===== src/rtl/pc_pkg.sv =====
// rtl/pc_pkg.sv - shared constants, select encoding and helpers for the fetch PC
package pc_pkg;
  localparam int          PC_WIDTH         = 32;
  localparam int          INSTR_BYTES      = 4;
  localparam logic [31:0] RESET_PC_DEFAULT = 32'h0000_0000;

  // Next-PC source select, in increasing priority order
  localparam logic [1:0]  SEL_SEQ     = 2'd0;
  localparam logic [1:0]  SEL_BRANCH  = 2'd1;
  localparam logic [1:0]  SEL_JUMP    = 2'd2;
  localparam logic [1:0]  SEL_PENDING = 2'd3;

  // BOOT covers the single edge after reset where the reset PC is fetched unchanged
  typedef enum logic {
    ST_BOOT = 1'b0,
    ST_RUN  = 1'b1
  } fetch_state_e;

  // Clear the byte-offset bits so a redirect always lands on an instruction boundary
  function automatic logic [PC_WIDTH-1:0] align_word(input logic [PC_WIDTH-1:0] addr);
    return addr & ~PC_WIDTH'(INSTR_BYTES - 1);
  endfunction
endpackage


===== src/rtl/pc_fetch_control_if.sv =====
// rtl/pc_fetch_control_if.sv - fetch-stage PC control signal bundle
interface pc_fetch_control_if;
  import pc_pkg::*;

  logic [PC_WIDTH-1:0] PCAddResult;
  logic                BranchTaken;
  logic [PC_WIDTH-1:0] BranchTarget;
  logic                Jump;
  logic [PC_WIDTH-1:0] JumpTarget;
  logic                Stall;
  logic [PC_WIDTH-1:0] PCResult;
  logic                FetchValid;
  logic                Flush;
  logic                Misaligned;

  // master: the PC controller itself
  modport master (
    input  PCAddResult, BranchTaken, BranchTarget, Jump, JumpTarget, Stall,
    output PCResult, FetchValid, Flush, Misaligned
  );

  // slave: the pipeline around it (adder, hazard unit, branch/jump resolution)
  modport slave (
    output PCAddResult, BranchTaken, BranchTarget, Jump, JumpTarget, Stall,
    input  PCResult, FetchValid, Flush, Misaligned
  );
endinterface


===== src/rtl/pc_redirect_hold.sv =====
// rtl/pc_redirect_hold.sv - holds one redirect target captured while fetch is stalled
module pc_redirect_hold
  import pc_pkg::*;
(
  input  logic                Clk,
  input  logic                Reset,
  input  logic                capture_en_i,
  input  logic [PC_WIDTH-1:0] capture_target_i,
  input  logic                release_i,
  output logic                pend_valid_o,
  output logic [PC_WIDTH-1:0] pend_target_o
);
  logic                valid_q, valid_d;
  logic [PC_WIDTH-1:0] target_q, target_d;

  // First capture wins; later requests are ignored until the hold is released
  always_comb begin
    valid_d  = valid_q;
    target_d = target_q;
    if (release_i) begin
      valid_d = 1'b0;
    end else if (capture_en_i && !valid_q) begin
      valid_d  = 1'b1;
      target_d = capture_target_i;
    end
  end

  // Pending register; reset discards any held redirect
  always_ff @(posedge Clk or posedge Reset) begin
    if (Reset) begin
      valid_q  <= 1'b0;
      target_q <= '0;
    end else begin
      valid_q  <= valid_d;
      target_q <= target_d;
    end
  end

  assign pend_valid_o  = valid_q;
  assign pend_target_o = target_q;
endmodule


===== src/rtl/pc_fetch_control.sv =====
// rtl/pc_fetch_control.sv - fetch PC register with redirect arbitration, stall and flush
module pc_fetch_control
  import pc_pkg::*;
#(
  parameter logic [31:0] RESET_PC    = RESET_PC_DEFAULT,
  parameter bit          ALIGN_CHECK = 1'b1
) (
  input  logic                Clk,
  input  logic                Reset,
  pc_fetch_control_if.master  bus
);
  fetch_state_e        state_q, state_d;
  logic [PC_WIDTH-1:0] pc_q, pc_d;
  logic                fetch_valid_q, fetch_valid_d;
  logic                flush_q, flush_d;
  logic                mis_q, mis_d;

  logic [1:0]          sel;
  logic [PC_WIDTH-1:0] raw_tgt;
  logic                redirect;
  logic                pend_valid;
  logic [PC_WIDTH-1:0] pend_target;
  logic                capture_en;
  logic [PC_WIDTH-1:0] capture_target;
  logic                release_pend;

  // A redirect seen during a stall is parked; any unstalled running edge consumes it
  assign capture_en     = (state_q == ST_RUN) && bus.Stall && (bus.Jump || bus.BranchTaken);
  assign capture_target = bus.Jump ? bus.JumpTarget : bus.BranchTarget;
  assign release_pend   = (state_q == ST_RUN) && !bus.Stall;

  pc_redirect_hold u_hold (
    .Clk              (Clk),
    .Reset            (Reset),
    .capture_en_i     (capture_en),
    .capture_target_i (capture_target),
    .release_i        (release_pend),
    .pend_valid_o     (pend_valid),
    .pend_target_o    (pend_target)
  );

  // Priority select: older pending redirect, then jump, then branch, then PC+4
  always_comb begin
    sel = SEL_SEQ;
    if (pend_valid)           sel = SEL_PENDING;
    else if (bus.Jump)        sel = SEL_JUMP;
    else if (bus.BranchTaken) sel = SEL_BRANCH;
    case (sel)
      SEL_PENDING: raw_tgt = pend_target;
      SEL_JUMP:    raw_tgt = bus.JumpTarget;
      SEL_BRANCH:  raw_tgt = bus.BranchTarget;
      default:     raw_tgt = bus.PCAddResult;
    endcase
    redirect = (sel != SEL_SEQ);
  end

  // Next-state and output decode; pulses default low so they last one cycle
  always_comb begin
    state_d       = state_q;
    pc_d          = pc_q;
    flush_d       = 1'b0;
    mis_d         = 1'b0;
    case (state_q)
      ST_BOOT: state_d = ST_RUN;
      ST_RUN: begin
        if (!bus.Stall) begin
          if (redirect) begin
            pc_d    = align_word(raw_tgt);
            flush_d = 1'b1;
            mis_d   = ALIGN_CHECK && (raw_tgt[1:0] != 2'b00);
          end else begin
            pc_d    = raw_tgt;
          end
        end
      end
      default: state_d = ST_BOOT;
    endcase
    fetch_valid_d = (state_d == ST_RUN);
  end

  // State and output flops
  always_ff @(posedge Clk or posedge Reset) begin
    if (Reset) begin
      state_q       <= ST_BOOT;
      pc_q          <= RESET_PC;
      fetch_valid_q <= 1'b0;
      flush_q       <= 1'b0;
      mis_q         <= 1'b0;
    end else begin
      state_q       <= state_d;
      pc_q          <= pc_d;
      fetch_valid_q <= fetch_valid_d;
      flush_q       <= flush_d;
      mis_q         <= mis_d;
    end
  end

  assign bus.PCResult   = pc_q;
  assign bus.FetchValid = fetch_valid_q;
  assign bus.Flush      = flush_q;
  assign bus.Misaligned = mis_q;
endmodule


===== src/flat_wrapper.sv =====
// flat-port wrapper written by rule: the top's interface ports become plain ports
module pc_fetch_control_flat import pc_pkg::*;
#(
  parameter logic [31:0] RESET_PC    = RESET_PC_DEFAULT,
  parameter bit          ALIGN_CHECK = 1'b1
)
  (Clk, Reset, bus_PCAddResult, bus_BranchTaken, bus_BranchTarget, bus_Jump, bus_JumpTarget, bus_Stall, bus_PCResult, bus_FetchValid, bus_Flush, bus_Misaligned);
  pc_fetch_control_if bus_i ();
  input  logic Clk;
  input  logic Reset;
  input wire logic [$bits(bus_i.PCAddResult)-1:0] bus_PCAddResult;
  input wire logic [$bits(bus_i.BranchTaken)-1:0] bus_BranchTaken;
  input wire logic [$bits(bus_i.BranchTarget)-1:0] bus_BranchTarget;
  input wire logic [$bits(bus_i.Jump)-1:0] bus_Jump;
  input wire logic [$bits(bus_i.JumpTarget)-1:0] bus_JumpTarget;
  input wire logic [$bits(bus_i.Stall)-1:0] bus_Stall;
  output wire logic [$bits(bus_i.PCResult)-1:0] bus_PCResult;
  output wire logic [$bits(bus_i.FetchValid)-1:0] bus_FetchValid;
  output wire logic [$bits(bus_i.Flush)-1:0] bus_Flush;
  output wire logic [$bits(bus_i.Misaligned)-1:0] bus_Misaligned;
  assign bus_i.PCAddResult = bus_PCAddResult;
  assign bus_i.BranchTaken = bus_BranchTaken;
  assign bus_i.BranchTarget = bus_BranchTarget;
  assign bus_i.Jump = bus_Jump;
  assign bus_i.JumpTarget = bus_JumpTarget;
  assign bus_i.Stall = bus_Stall;
  assign bus_PCResult = bus_i.PCResult;
  assign bus_FetchValid = bus_i.FetchValid;
  assign bus_Flush = bus_i.Flush;
  assign bus_Misaligned = bus_i.Misaligned;
  pc_fetch_control #(.RESET_PC(RESET_PC), .ALIGN_CHECK(ALIGN_CHECK)) u_core (.Clk(Clk), .Reset(Reset), .bus(bus_i));
endmodule

===== config.mk =====
export PLATFORM = ihp-sg13g2
export DESIGN_NAME = pc_fetch_control_flat
export DESIGN_NICKNAME = d
export VERILOG_FILES = /design/src/rtl/pc_pkg.sv /design/src/rtl/pc_fetch_control_if.sv /design/src/rtl/pc_redirect_hold.sv /design/src/rtl/pc_fetch_control.sv /design/src/flat_wrapper.sv
export SDC_FILE = /design/constraint.sdc
export NUM_CORES = 1
export LEC_CHECK = 0
export BUFFER_PORTS_ARGS = -buffer_cell sg13g2_buf_2
export CAP_MARGIN = 20
export CORE_UTILIZATION = 50
export CTS_CLUSTER_SIZE = 8
export DETAILED_ROUTE_END_ITERATION = 8
export PLACE_DENSITY_LB_ADDON = 0.2
export REMOVE_ABC_BUFFERS = 1
export SLEW_MARGIN = 20
export SYNTH_ARGS = -nofsm -noshare
export SYNTH_HDL_FRONTEND = slang
export SYNTH_HIERARCHICAL = 1
export SYNTH_SLANG_ARGS = --single-unit

===== constraint.sdc =====
create_clock -name Clk -period 2 [get_ports Clk]
set_input_delay 0 -clock Clk [delete_from_list [all_inputs] [get_ports Clk]]
set_output_delay 0 -clock Clk [all_outputs]
set_load 0.02 [all_outputs]

===== ihp-sg13g2_excerpts/config.mk =====
# From ihp-sg13g2/config.mk (excerpt)
# The design's config.mk overrides what is set with ?=.
export DONT_USE_CELLS += \
sg13g2_lgcp_1 \
sg13g2_sighold \
sg13g2_slgcp_1 \
sg13g2_dfrbp_2
export MIN_ROUTING_LAYER    ?= Metal2
export MAX_ROUTING_LAYER    ?= Metal5

===== ihp-sg13g2_excerpts/tech.lef =====
# From ihp-sg13g2/lef/sg13g2_tech.lef (excerpt)
LAYER Metal1
  TYPE ROUTING ;
  DIRECTION HORIZONTAL ;
  PITCH 0.42 ;
  WIDTH 0.16 ;
END Metal1
LAYER Metal2
  TYPE ROUTING ;
  DIRECTION VERTICAL ;
  PITCH 0.48 ;
  WIDTH 0.20 ;
END Metal2
LAYER Metal3
  TYPE ROUTING ;
  DIRECTION HORIZONTAL ;
  PITCH 0.42 ;
  WIDTH 0.20 ;
END Metal3
LAYER Metal4
  TYPE ROUTING ;
  DIRECTION VERTICAL ;
  PITCH 0.48 ;
  WIDTH 0.20 ;
END Metal4
LAYER Metal5
  TYPE ROUTING ;
  DIRECTION HORIZONTAL ;
  PITCH 0.42 ;
  WIDTH 0.20 ;
END Metal5
# From ihp-sg13g2/lef/sg13g2_stdcell.lef (excerpt)
SITE CoreSite
  CLASS CORE ;
  SIZE 0.48 BY 3.78 ;
END CoreSite

===== ihp-sg13g2_excerpts/setRC.tcl =====
# From ihp-sg13g2/setRC.tcl (excerpt)
# kohm/um and pF/um, for estimates until the routed wires are extracted.
set_layer_rc -layer Metal2 -resistance 2.53519E-03 -capacitance 1.69121E-04
set_layer_rc -layer Metal3 -resistance 1.54329E-03 -capacitance 1.82832E-04
set_layer_rc -layer Metal4 -resistance 6.31424E-04 -capacitance 1.66454E-04
set_layer_rc -layer Metal5 -resistance 6.84051E-04 -capacitance 8.57431E-05
set_wire_rc -signal -resistance 2.07259E-03 -capacitance 1.73072E-04
set_wire_rc -clock -resistance 2.48603E-03 -capacitance 1.44812E-04

===== ihp-sg13g2_excerpts/cells.lib =====
/* Parts of the Liberty data used for synthesis and timing (excerpt, values as in the source). It
   holds, for a selection of cell families, the type with the most total area after synthesis (run
   1). It also covers part of the worst setup path after layout (run 1). Delay tables are given for
   some arcs of that path. Of an arc's conditions, only those that set its delay on the path are
   kept. Other cells, attributes and tables are omitted. */
/* ihp-sg13g2/lib/sg13g2_stdcell_typ_1p20V_25C.lib */
library (sg13g2_stdcell_typ_1p20V_25C) {
  delay_model : table_lookup;
  capacitive_load_unit (1,pf);
  leakage_power_unit : "1pW";
  time_unit : "1ns";
  voltage_unit : "1V";
  nom_temperature : 25;
  nom_voltage : 1.2;
  operating_conditions (sg13g2_stdcell_typ_1p20V_25C) {
    process : 1;
    temperature : 25;
    voltage : 1.2;
  }
  lu_table_template (TIMING_DELAY_7x7ds1) {
    variable_1 : input_net_transition;
    variable_2 : total_output_net_capacitance;
  }
  cell (sg13g2_a221oi_1) {
    area : 14.5152;
    cell_leakage_power : 157.856;
    pin (Y) {
      direction : "output";
      function : "!((A1*A2)+(B1*B2)+C1)";
      max_capacitance : 0.3;
    }
    pin (A1) {
      direction : "input";
      capacitance : 0.00296655;
    }
    pin (A2) {
      direction : "input";
      capacitance : 0.00300247;
    }
    pin (B1) {
      direction : "input";
      capacitance : 0.00292453;
    }
    pin (B2) {
      direction : "input";
      capacitance : 0.00302059;
    }
    pin (C1) {
      direction : "input";
      capacitance : 0.0028559;
    }
  }
  cell (sg13g2_a22oi_1) {
    area : 10.8486;
    pin (Y) {
      direction : "output";
      function : "!((A1*A2)+(B1*B2))";
      max_capacitance : 0.3;
      timing () {
        related_pin : "B2";
        timing_sense : negative_unate;
        timing_type : combinational;
        when : "(A1 * !A2)";
        cell_fall (TIMING_DELAY_7x7ds1) {
          index_1 ("0.0186, 0.0966, 0.174, 0.3294, 0.6408, 1.263, 2.5074");
          index_2 ("0.001, 0.0234, 0.039, 0.0648, 0.108, 0.18, 0.3");
          values ( \
            "0.0346027, 0.128508, 0.192537, 0.297978, 0.474808, 0.768829, 1.25867", \
            "0.0598503, 0.170419, 0.23514, 0.340913, 0.517417, 0.811947, 1.30177", \
            "0.0741788, 0.206527, 0.275347, 0.382694, 0.559502, 0.853616, 1.34394", \
            "0.0935818, 0.263053, 0.343488, 0.461037, 0.642365, 0.936887, 1.42612", \
            "0.1207, 0.346919, 0.449692, 0.590871, 0.795374, 1.10384, 1.59528", \
            "0.156251, 0.466003, 0.601299, 0.786018, 1.0386, 1.39681, 1.92503", \
            "0.202641, 0.623543, 0.812434, 1.06019, 1.39482, 1.84742, 2.47895" \
          );
        }
      }
    }
    pin (A1) {
      direction : "input";
      capacitance : 0.00310361;
    }
    pin (A2) {
      direction : "input";
      capacitance : 0.00309569;
    }
    pin (B1) {
      direction : "input";
      capacitance : 0.00303787;
    }
    pin (B2) {
      direction : "input";
      capacitance : 0.00301539;
    }
  }
  cell (sg13g2_and2_1) {
    area : 9.072;
    cell_leakage_power : 137.61;
    pin (X) {
      direction : "output";
      function : "(A*B)";
      max_capacitance : 0.3;
    }
    pin (A) {
      direction : "input";
      capacitance : 0.00254256;
    }
    pin (B) {
      direction : "input";
      capacitance : 0.00253612;
    }
  }
  cell (sg13g2_dfrbpq_1) {
    area : 48.9888;
    cell_leakage_power : 510.516;
    pin (Q) {
      direction : "output";
      function : "IQ";
      max_capacitance : 0.3;
      timing () {
        related_pin : "CLK";
        timing_sense : non_unate;
        timing_type : rising_edge;
        cell_rise (TIMING_DELAY_7x7ds1) {
          index_1 ("0.0186, 0.0966, 0.174, 0.3294, 0.6408, 1.263, 2.5074");
          index_2 ("0.001, 0.0234, 0.039, 0.0648, 0.108, 0.18, 0.3");
          values ( \
            "0.156312, 0.221556, 0.264872, 0.336742, 0.456284, 0.655461, 0.98727", \
            "0.193883, 0.259702, 0.303134, 0.374646, 0.494267, 0.693571, 1.02603", \
            "0.219552, 0.28525, 0.328671, 0.400172, 0.519756, 0.718981, 1.05283", \
            "0.258003, 0.323679, 0.367198, 0.438686, 0.558207, 0.75734, 1.0894", \
            "0.313349, 0.378983, 0.422406, 0.494019, 0.613563, 0.812697, 1.14462", \
            "0.389671, 0.455303, 0.498808, 0.570266, 0.689911, 0.889149, 1.22102", \
            "0.492522, 0.55849, 0.601935, 0.673454, 0.793027, 0.992345, 1.32417" \
          );
        }
      }
    }
    pin (CLK) {
      direction : "input";
      capacitance : 0.00276968;
    }
    pin (D) {
      direction : "input";
      capacitance : 0.00141962;
    }
    pin (RESET_B) {
      direction : "input";
      capacitance : 0.00508666;
    }
    ff (IQ,IQN) {
      clear : "RESET_B'";
      clocked_on : "CLK";
      next_state : "D";
    }
  }
  cell (sg13g2_inv_1) {
    area : 5.4432;
    cell_leakage_power : 63.0032;
    pin (Y) {
      direction : "output";
      function : "!(A)";
      max_capacitance : 0.3;
    }
    pin (A) {
      direction : "input";
      capacitance : 0.00286745;
    }
  }
  cell (sg13g2_mux2_1) {
    area : 18.144;
    cell_leakage_power : 246.339;
    pin (X) {
      direction : "output";
      function : "(!S*A0)+(S*A1)";
      max_capacitance : 0.3;
    }
    pin (A0) {
      direction : "input";
      capacitance : 0.00278055;
    }
    pin (A1) {
      direction : "input";
      capacitance : 0.00288461;
    }
    pin (S) {
      direction : "input";
      capacitance : 0.00505031;
    }
  }
}

-- Word-level counts from Yosys, hierarchy flattened
Cells that the tools add are included.
- register bits: 68
- input port bits: 101
- output and inout port bits: 35
- equal/unequal tests: 3
- reduce and logical (&&, ||, !) cells: 12
- bitwise operators: 2
- multiplexer cells: 14
- operator list (kind ; number):
    case mux 32 bit (3 select lines) ; 1
    2-to-1 mux 32 bit ; 1
    2-to-1 mux 1 bit ; 9
    2-to-1 mux 2 bit ; 3
    nonzero test 2 bit ; 3
    equality test 2 bit (second input constant) ; 2
    logical AND 1 bit ; 4
    AND reduction 2 bit ; 2
    equality test 2 x 1 -> 1 bit (second input constant) ; 1
    zero test 1 bit ; 2
    NOT 1 bit ; 2
    logical OR 1 bit ; 1

-- Logic depth before layout (Yosys ltp)
Gate-level depths: netlist (run 1).
- depth in word-level cells: 9
- gate-level depth with buffers: 8
- mapped depth without buffers: 5

-- Cells and area by module
The synthesis (run 1) kept the hierarchy.
- by module, submodules not included (module ; times used ; area an instance (µm²) ; cells an instance):
    pc_fetch_control ; 1 ; 4836.1 ; 331
    pc_redirect_hold ; 1 ; 2318.8 ; 73

-- Worst setup path after synthesis (run 1)
Ideal clock, no wire load.
- kind: flip-flop to flip-flop
- start point: register, netlist name u_core/bus.FetchValid
- end point: register u_core.u_hold.target_q[0], in the netlist u_core/u_hold/pend_target_o[0]
- required time: 1.878 ns
- period minus slack after synthesis: 1.152 ns
- cell stages (with the launch flop): 7
- path buffers: 2
- arrival time: 1.031 ns
- slack: 0.848 ns
- cell sequence: dfrbpq_1 > nand2b_1 > buf_1 > inv_1 > nor3_2 > buf_8 > mux2_1
- RTL lines (element ; line ; source):
    end signal: assignment ; pc_redirect_hold.sv:35 ; target_q <= target_d;
    end: declaration ; pc_redirect_hold.sv:14 ; logic [PC_WIDTH-1:0] target_q, target_d;

-- Final worst setup path (run 1)
- start point: register u_core.u_hold.valid_q, in the netlist u_core/u_hold/pend_valid_o
- end point: register u_core.pc_q[24], in the netlist u_core/bus.PCResult[24]
- longest elaborated chain between the ends: 3
- elaborated cells on any way between the ends: 5
- classes of those cells: eq/ne: 3; mux: 2
- RTL lines (element ; line ; source):
    start: declaration ; pc_redirect_hold.sv:13 ; logic valid_q, valid_d;
    start signal: assignment ; pc_redirect_hold.sv:34 ; valid_q <= valid_d;
    2-to-1 mux 2 bit (*) ; pc_fetch_control.sv:45 ; if (pend_valid) sel = SEL_PENDING;
    equality test 2 x 1 -> 1 bit / equality test 2 bit (equally long branches) ; pc_fetch_control.sv:48 ; case (sel)
    case mux 32 bit (3 select lines) (*) ; pc_fetch_control.sv:48 ;
    end signal: assignment ; pc_fetch_control.sv:91 ; pc_q <= pc_d;
    end: declaration ; pc_fetch_control.sv:13 ; logic [PC_WIDTH-1:0] pc_q, pc_d;
Every way passes the cells marked *; elsewhere a longest branch is shown, timed or not.
A chain may end at the register's enable or synchronous reset.

-- The excerpt's cells in the synthesized netlist (run 1)
- instances and area (cell ; number ; area of all instances (µm²)):
    dfrbpq_1 ; 68 ; 3331.2
    mux2_1 ; 63 ; 1143.1
    and2_1 ; 90 ; 816.5
    a221oi_1 ; 30 ; 435.5
    a22oi_1 ; 30 ; 325.5
    inv_1 ; 38 ; 206.8
    types not in the excerpt (16) ; 85 ; 896.3
    total ; 404 ; 7154.9

-- Cell delays on the worst setup path of the routed design (run 1)
Loads are pin plus wire capacitance. Wire resistance can move a delay away from a plain table lookup.
- kind: flip-flop to flip-flop
- clock arrival at the launching flip-flop: 0.3303 ns
- arc by arc (cell ; timing arc ; edges ; wire delay to the input (ns) ; input slew (ns) ; output load (pF) ; arc delay (ns)):
    dfrbpq_1 ; CLK -> Q ; rise -> rise ; 0.0000 ; 0.0331 ; 0.0135 ; 0.1998
    buf_2 ; A -> X ; rise -> rise ; 0.0001 ; 0.0635 ; 0.0467 ; 0.1478
    buf_2 ; A -> X ; rise -> rise ; 0.0007 ; 0.1022 ; 0.0333 ; 0.1454
    inv_1 ; A -> Y ; rise -> fall ; 0.0002 ; 0.0782 ; 0.0059 ; 0.0507
    buf_1 ; A -> X ; fall -> fall ; 0.0000 ; 0.0344 ; 0.0426 ; 0.1569
    a221oi_1 ; B2 -> Y ; fall -> rise ; 0.0006 ; 0.1365 ; 0.0027 ; 0.1624
    dlygate4sd3_1 ; A -> X ; rise -> rise ; 0.0000 ; 0.1102 ; 0.0070 ; 0.4116
    a22oi_1 ; B2 -> Y ; rise -> fall ; 0.0001 ; 0.0483 ; 0.0070 ; 0.0710
    dlygate4sd3_1 ; A -> X ; fall -> fall ; 0.0001 ; 0.0797 ; 0.0023 ; 0.3973
- arrival time: 2.0750 ns
- required time: 2.2176 ns
- slack: 0.1426 ns

==> results.txt, run 1 <==
Gp weighted congestion = 0.5258
Worst-case clock skew = 0.003807 ns
Die area = 0.02391 sq mm
Sequential area share after synthesis = 46.56%
Wl on Metal2 = 11010 um
Critical Path RT = 2.22 ns
Final hold vios = 0
Startpoint types = flop
Largest stage delay on the critical path = 0.41 ns
Mapped Area = 0.007156 sq mm
Cts bufs inserted = 17
Drt pass-1 iters = 4
Routed wire length = 20670 um
Static leakage = 0.2884 uW
Max FO, Critical Path = 8
Core Area = 0.01395 sq mm
Setup violators final = 0
Peak supply drop = 8423 uV
CP Class = reg2reg
Arrival @ worst endpoint = 2.07 ns
Metal3 routed WL = 8459 um
Final slew viol count = 0
Area delta synth->final = 58.29%
Largest net degree at the start of global routing = 17
Site row count = 31
WL/cell = 27.86 um
CTS clock-pin slew for the worst setup and hold paths = 0.03 ns
Final Net Count = 833
Hold crit path type = in2async
Antenna violations before repair = 0
Util after Layout = 81.20%
Slew HR = 87.53%
Tapcell count = 0
Post-synthesis register bit count = 68
TNS Setup = 0 ns
Crit path max-delay cell type = dlygate4sd3_1
Max-fanout violation count = 1
RSZ-0062 raised after global routing = false
Period utilisation layout = 92.87%
Post-DR vias/cell = 5.995
GRT Resource Usage Total = 11.07%
Routed Antenna Nets = 0
Setup crit end kind = flop
Initial Utilization = 51.30%
Cells after synthesis = 404
Clock root cell = buf_4
Pwr/cell area = 392.3 mW/mm^2
N_diodes = 0
Clk sinks = 68
Clk buf depth = 2
Vias = 4448
Die span in x = 154.6 um
Initial DRC Count = 301
Period minus WS final = 1.857 ns
GRT overflow = 0
Fraction of layout cells with a size suffix above 1 = 21.83%
Status = finished, violations left
Detail Route Metal4 WL = 1199 um
Actual slew at the worst max-slew pin = 0.3128 ns
Post-DP HPWL = 13100 um
Drc violations = 0
Synth cell types = 22
Violated checks = max-fanout violations
Syn_area_per_cell = 17.71 sq um
Die height = 154.6 um
I/O Pins = 136
Ys Warns = 5
Maxcap violations = 0
H-tree levels = 4
Layout Cells excl Fill = 742
IO buf count = 135
Worst-path cell chain = buf_2, buf_2, inv_1, buf_1, a221oi_1, dlygate4sd3_1, a22oi_1, dlygate4sd3_1
Clock latency on the worst-skew pair = 0.33 ns
CTS tree = built
Vias in the first global route = 4356
Placed insts = 562
Max Freq = 0.5384 GHz
First-pass GRT wire length = 29900 um
==> metal layers <==
layer,part of all wire (%),up-vias,track usage (%)
Metal1,-,2135,-
Metal2,53,2102,29.04
Metal3,41,211,16.48
Metal4,5.8,0,0.2877
Metal5,0,-,0
==> cell type report <==
type	instances	area (sq um)
inverters	39	217.7
clock buffers	17	391.9
clock inverters	12	65.32
fillers	493	2622
tie cells	1	7.258
multi-input cells	262	3206
flip-flops and latches	68	3331
repair buffers	343	4108
==> state kept, by name, summed over array words and instances, names as in the netlist <==
signal and count:
u_core/bus.Flush 1, u_core/u_hold/pend_target_o 32, u_core/u_hold/pend_valid_o 1, u_core/bus.Misaligned 1, u_core/bus.PCResult 32, u_core/bus.FetchValid 1
==> timing repair <==
action | in CTS | in global routing
hold buffers | 120 | 30
setup endpoints to repair | 0 | 3
setup buffers | 0 | 1
endpoints found under the hold margin | 66 | 27
resized for setup | 0 | 2
==> cell usage in the layout, fill, tap and decap left out <==
cell type | Yosys | final
nor3_2 | 2 | 2
inv_1 | 38 | 50
mux2_2 | 2 | 2
a21oi_1 | 32 | 32
a221oi_1 | 30 | 30
buf_4 | 3 | 2
buf_1 | 18 | 54
a22oi_1 | 30 | 30
tiehi | 1 | 1
nor2_1 | 1 | 1
dfrbpq_1 | 68 | 68
and2_1 | 90 | 90
nand3_1 | 3 | 3
or2_1 | 2 | 2
inv_4 | 1 | 1
dlygate4sd3_1 | 0 | 150
nand2b_1 | 2 | 2
nor2_2 | 1 | 1
mux2_1 | 63 | 63
buf_2 | 6 | 138
buf_8 | 7 | 16
and3_1 | 1 | 1
o21ai_1 | 3 | 3
==> where the power goes <==
part           total [uW]  internal (uW)  switching, uW
clock                1020            620            398
combinational        1090            657            432
sequential           2340           2230            108
==> path summary, 6_finish.rpt <==
path                                       startpoint                       to  slack [ns]  depth (start not counted)
max in group asynchronous                       Reset   u_core/bus.PCResult[1]        1.45                          4
min in group Clk                 bus_BranchTarget[10]  u_core/bus.PCResult[10]        0.01                          4
hold / removal                                  Reset    u_core/bus.FetchValid        0.01                          2
hold reg to reg                u_core/bus.PCResult[1]   u_core/bus.PCResult[1]        0.30                          2
setup reg to reg           u_core/u_hold/pend_valid_o  u_core/bus.PCResult[24]        0.14                          8
setup / recovery           u_core/u_hold/pend_valid_o  u_core/bus.PCResult[24]        0.14                          8
==> metrics by stage <==
stage | setup slack [ns] | area, sq um | total power, uW | hold WS, ns
floorplan | -0.3948 | 6762 | 2772 | 0.09883
global placement | 0.5924 | 8410 | 3079 | 0.1708
detailed placement | 0.5383 | 8410 | 3094 | 0.1734
CTS | 0.08836 | 10830 | 4373 | -0.05138
global route | 0.06555 | 11330 | 4618 | 0.007718
finish | 0.1426 | 11330 | 4444 | 0.01324
==> cell families after synthesis <==
family | share of synthesized area, %
and+or+nand+nor | 13.19
buffers and inverters | 8.546
muxes | 16.53
AOI/OAI and AO/OA | 15.07
DFF | 46.56
other | 0.1014
==> Yosys cell counts <==
library cell / instances / area share, %
buf_1: 18 / 1.8
buf_2: 6 / 0.76
nand2b_1: 2 / 0.25
buf_4: 3 / 0.61
buf_8: 7 / 2.3
nor3_2: 2 / 0.46
nor2_1: 1 / 0.10
or2_1: 2 / 0.25
inv_4: 1 / 0.15
tiehi: 1 / 0.10
mux2_1: 63 / 16
o21ai_1: 3 / 0.38
dfrbpq_1: 68 / 47
and2_1: 90 / 11
and3_1: 1 / 0.18
a21oi_1: 32 / 4.1
a221oi_1: 30 / 6.1
a22oi_1: 30 / 4.5
nand3_1: 3 / 0.38
mux2_2: 2 / 0.56
inv_1: 38 / 2.9
nor2_2: 1 / 0.15
==> critical path, delay by kind of cell (launching register included) <==
family,cells,cell delay [ns]
flip-flops,1,0.20
AO/OA/AOI/OAI,2,0.23
buffers and inverters,6,1.32
Note: power is estimated with default switching activity, not from simulation.
==> run 2: changes to the inputs <==
- CORE_MARGIN: unset -> 17
- clock period: 2 -> 2.21 ns (I/O delays scaled with it)
==> results.txt, run 2 (synthesized netlist as in run 1, its figures left out) <==
Status = finished, violations left
Violated checks = max-fanout violations
Fraction of layout cells with a size suffix above 1 = 21.82% (about the same)
Die height = 153.6 um (-0.65%)
Final Net Count = 838 (+0.60%)
Slew HR = 89.57% (+2.0 points)
Worst-case clock skew = 0.006156 ns (+0.002349 ns)
Reg2Reg Capture Point = u_core/bus.PCResult[26]
Max Freq = 0.4718 GHz (-12%)
Detail Route Metal4 WL = 1007 um (-16%)
WL/cell = 26.92 um (-3.4%)
Postcts setup bufs = 0 (unchanged)
Routed wire length = 20110 um (-2.7%)
Clk buf depth = 2 (unchanged)
Worst Setup EP = u_core/bus.PCResult[26]
Die area = 0.02360 sq mm (-1.3%)
Cts bufs inserted = 17 (unchanged)
Arrival @ worst endpoint = 2.34 ns (+0.27 ns)
Util after Layout = 81.96% (+0.75 points)
Vias = 4395 (-1.2%)
Cell count along the critical path = 7 (-1)
Crit path launch = u_core/u_hold/pend_valid_o
Startpoint types = flop
Storage cell area = 0.003331 sq mm (unchanged)
First-pass GRT wire length = 29960 um (+0.19%)
Most frequent cells in the layout = 158 x dlygate4sd3_1, 140 x buf_2, 90 x and2_1
Reg2Reg Setup Slack = 0.09 ns (-0.05 ns)
Post-CTS sizing = 0 (unchanged)
Metal3 routed WL = 8731 um (+3.2%)
Post-CTS Hold Buffers = 120 (unchanged)
Max-fanout violation count = 1 (unchanged)
TNS Setup = 0 ns (unchanged)
CTS tree = built
Gp weighted congestion = 0.5344 (+1.6%)
Hold WS = 0.1390 ns (+0.1258 ns)
Clock root cell = buf_4
RR Startpoint = u_core/u_hold/pend_valid_o
Wl on Metal2 = 10360 um (-5.9%)
Clk sinks = 68 (unchanged)
Largest net degree at the start of global routing = 17 (unchanged)
Routed Antenna Nets = 0 (unchanged)
Site row count = 31 (unchanged)
Static leakage = 0.2840 uW (-1.5%)
Antenna violations before repair = 0 (unchanged)
Final hold vios = 0 (unchanged)
Core Area = 0.01395 sq mm (unchanged)
Tapcell count = 0 (unchanged)
Initial DRC Count = 315 (+4.7%)
Post-DP HPWL = 12910 um (-1.5%)
Peak supply drop = 3298 uV (-61%)
N_diodes = 0 (unchanged)
Critical Path RT = 2.43 ns (+0.21 ns)
Initial Utilization = 51.30% (unchanged)
Final slew viol count = 0 (unchanged)
CP Class = reg2reg
GRT Resource Usage Total = 11.20% (+0.13 points)
Clock latency on the worst-skew pair = 0.34 ns (about the same)
Max FO, Critical Path = 8 (unchanged)
Setup violators final = 0 (unchanged)
Die span in x = 153.6 um (-0.65%)
CP delay by family, top = buffers and inverters
Area delta synth->final = 59.76%
H-tree levels = 4 (unchanged)
Hold crit path type = in2reg
Actual slew at the worst max-slew pin = 0.2615 ns (-0.05123 ns)
Buf+Inv Stages, Crit Path = 4 (-2)
I/O Pins = 136 (unchanged)
Setup crit end kind = flop
Most common cell after layout, fill and taps aside = dlygate4sd3_1
Drc violations = 0 (unchanged)
Vias in the first global route = 4411 (+1.3%)
Largest stage delay on the critical path = 0.45 ns (+0.04 ns)
Pwr/cell area = 359.2 mW/mm^2 (-8.4%)
CTS clock-pin slew for the worst setup and hold paths = 0.03 ns (about the same)
Post-DR vias/cell = 5.884 (-1.9%)
Period utilisation layout = 95.90% (+3.0 points)
Area occupied by multi-input gates = 0.003206 sq mm (unchanged)
Drt pass-1 iters = 4 (unchanged)
Worst-path cell chain = nor3_2, buf_1, buf_1, a221oi_1, dlygate4sd3_1, a22oi_1, dlygate4sd3_1
R2R cell count = 7 (-1)
Period minus WS final = 2.119 ns (+0.2621 ns)
IO buf count = 135 (unchanged)
Maxcap violations = 0 (unchanged)
Crit path max-delay cell type = dlygate4sd3_1
GRT overflow = 0 (unchanged)
Filler Cells Inserted = 489 (-0.81%)
-- run 2: how the worst min path moves through the flow --
stage | startpoint | endpoint | slack (ns) | depth (start not counted)
finish | bus_Jump | u_core/u_hold/pend_valid_o | 0.14 | 5
global route | bus_Jump | u_core/u_hold/pend_valid_o | 0.16 | 5
CTS | bus_JumpTarget[26] | u_core/u_hold/pend_target_o[26] | -0.04 | 3
detailed placement | bus_PCAddResult[0] | u_core/bus.PCResult[0] | 0.17 | 3
global placement | bus_PCAddResult[1] | u_core/bus.PCResult[1] | 0.17 | 3
floorplan | bus_PCAddResult[0] | u_core/bus.PCResult[0] | 0.1 | 2
-- run 2: layer usage --
metal | up-vias | share of wire [%] | track usage (%)
Metal3 | 174 | 43 | 17.52
Metal4 | 2 | 5.0 | 0.3295
Metal1 | 2149 | - | -
Metal5 | - | 0.015 | 0
Metal2 | 2070 | 52 | 28.26
-- run 2: worst register-to-register path: stages, from the launching register on --
cell and delay [ns]:
dfrbpq_1 0.27, nor3_2 0.19, buf_1 0.19, buf_1 0.23
a221oi_1 0.17, dlygate4sd3_1 0.45, a22oi_1 0.11, dlygate4sd3_1 0.40
-- run 2: through the flow --
| step | total power [uW] | std cells | setup WS (ns) | cell area (sq um) |
|---|---|---|---|---|
| detailed placement | 2795 | 560 | 0.7445 | 8395 |
| finish | 4107 | 747 | 0.09055 | 11430 |
| floorplan | 2508 | 370 | -0.1848 | 6762 |
| global placement | 2780 | 560 | 0.8268 | 8395 |
| CTS | 4025 | 709 | 0.2574 | 10810 |
| global route | 4272 | 747 | -0.04200 | 11430 |
-- run 2: cell type report --
type / count / area share (%)
Inverter: 39 / 1.904
Tie cell: 1 / 0.06348
Clock buffer: 17 / 3.428
Timing Repair Buffer: 348 / 36.85
Sequential cell: 68 / 29.14
Multi-Input combinational cell: 262 / 28.04
Clock inverter: 12 / 0.5713
-- run 2: power breakdown --
| group | switching, uW | internal (uW) |
|---|---|---|
| Combinational | 395 | 667 |
| Clock | 368 | 562 |
| Sequential | 97.4 | 2020 |
| Total | 861 | 3250 |
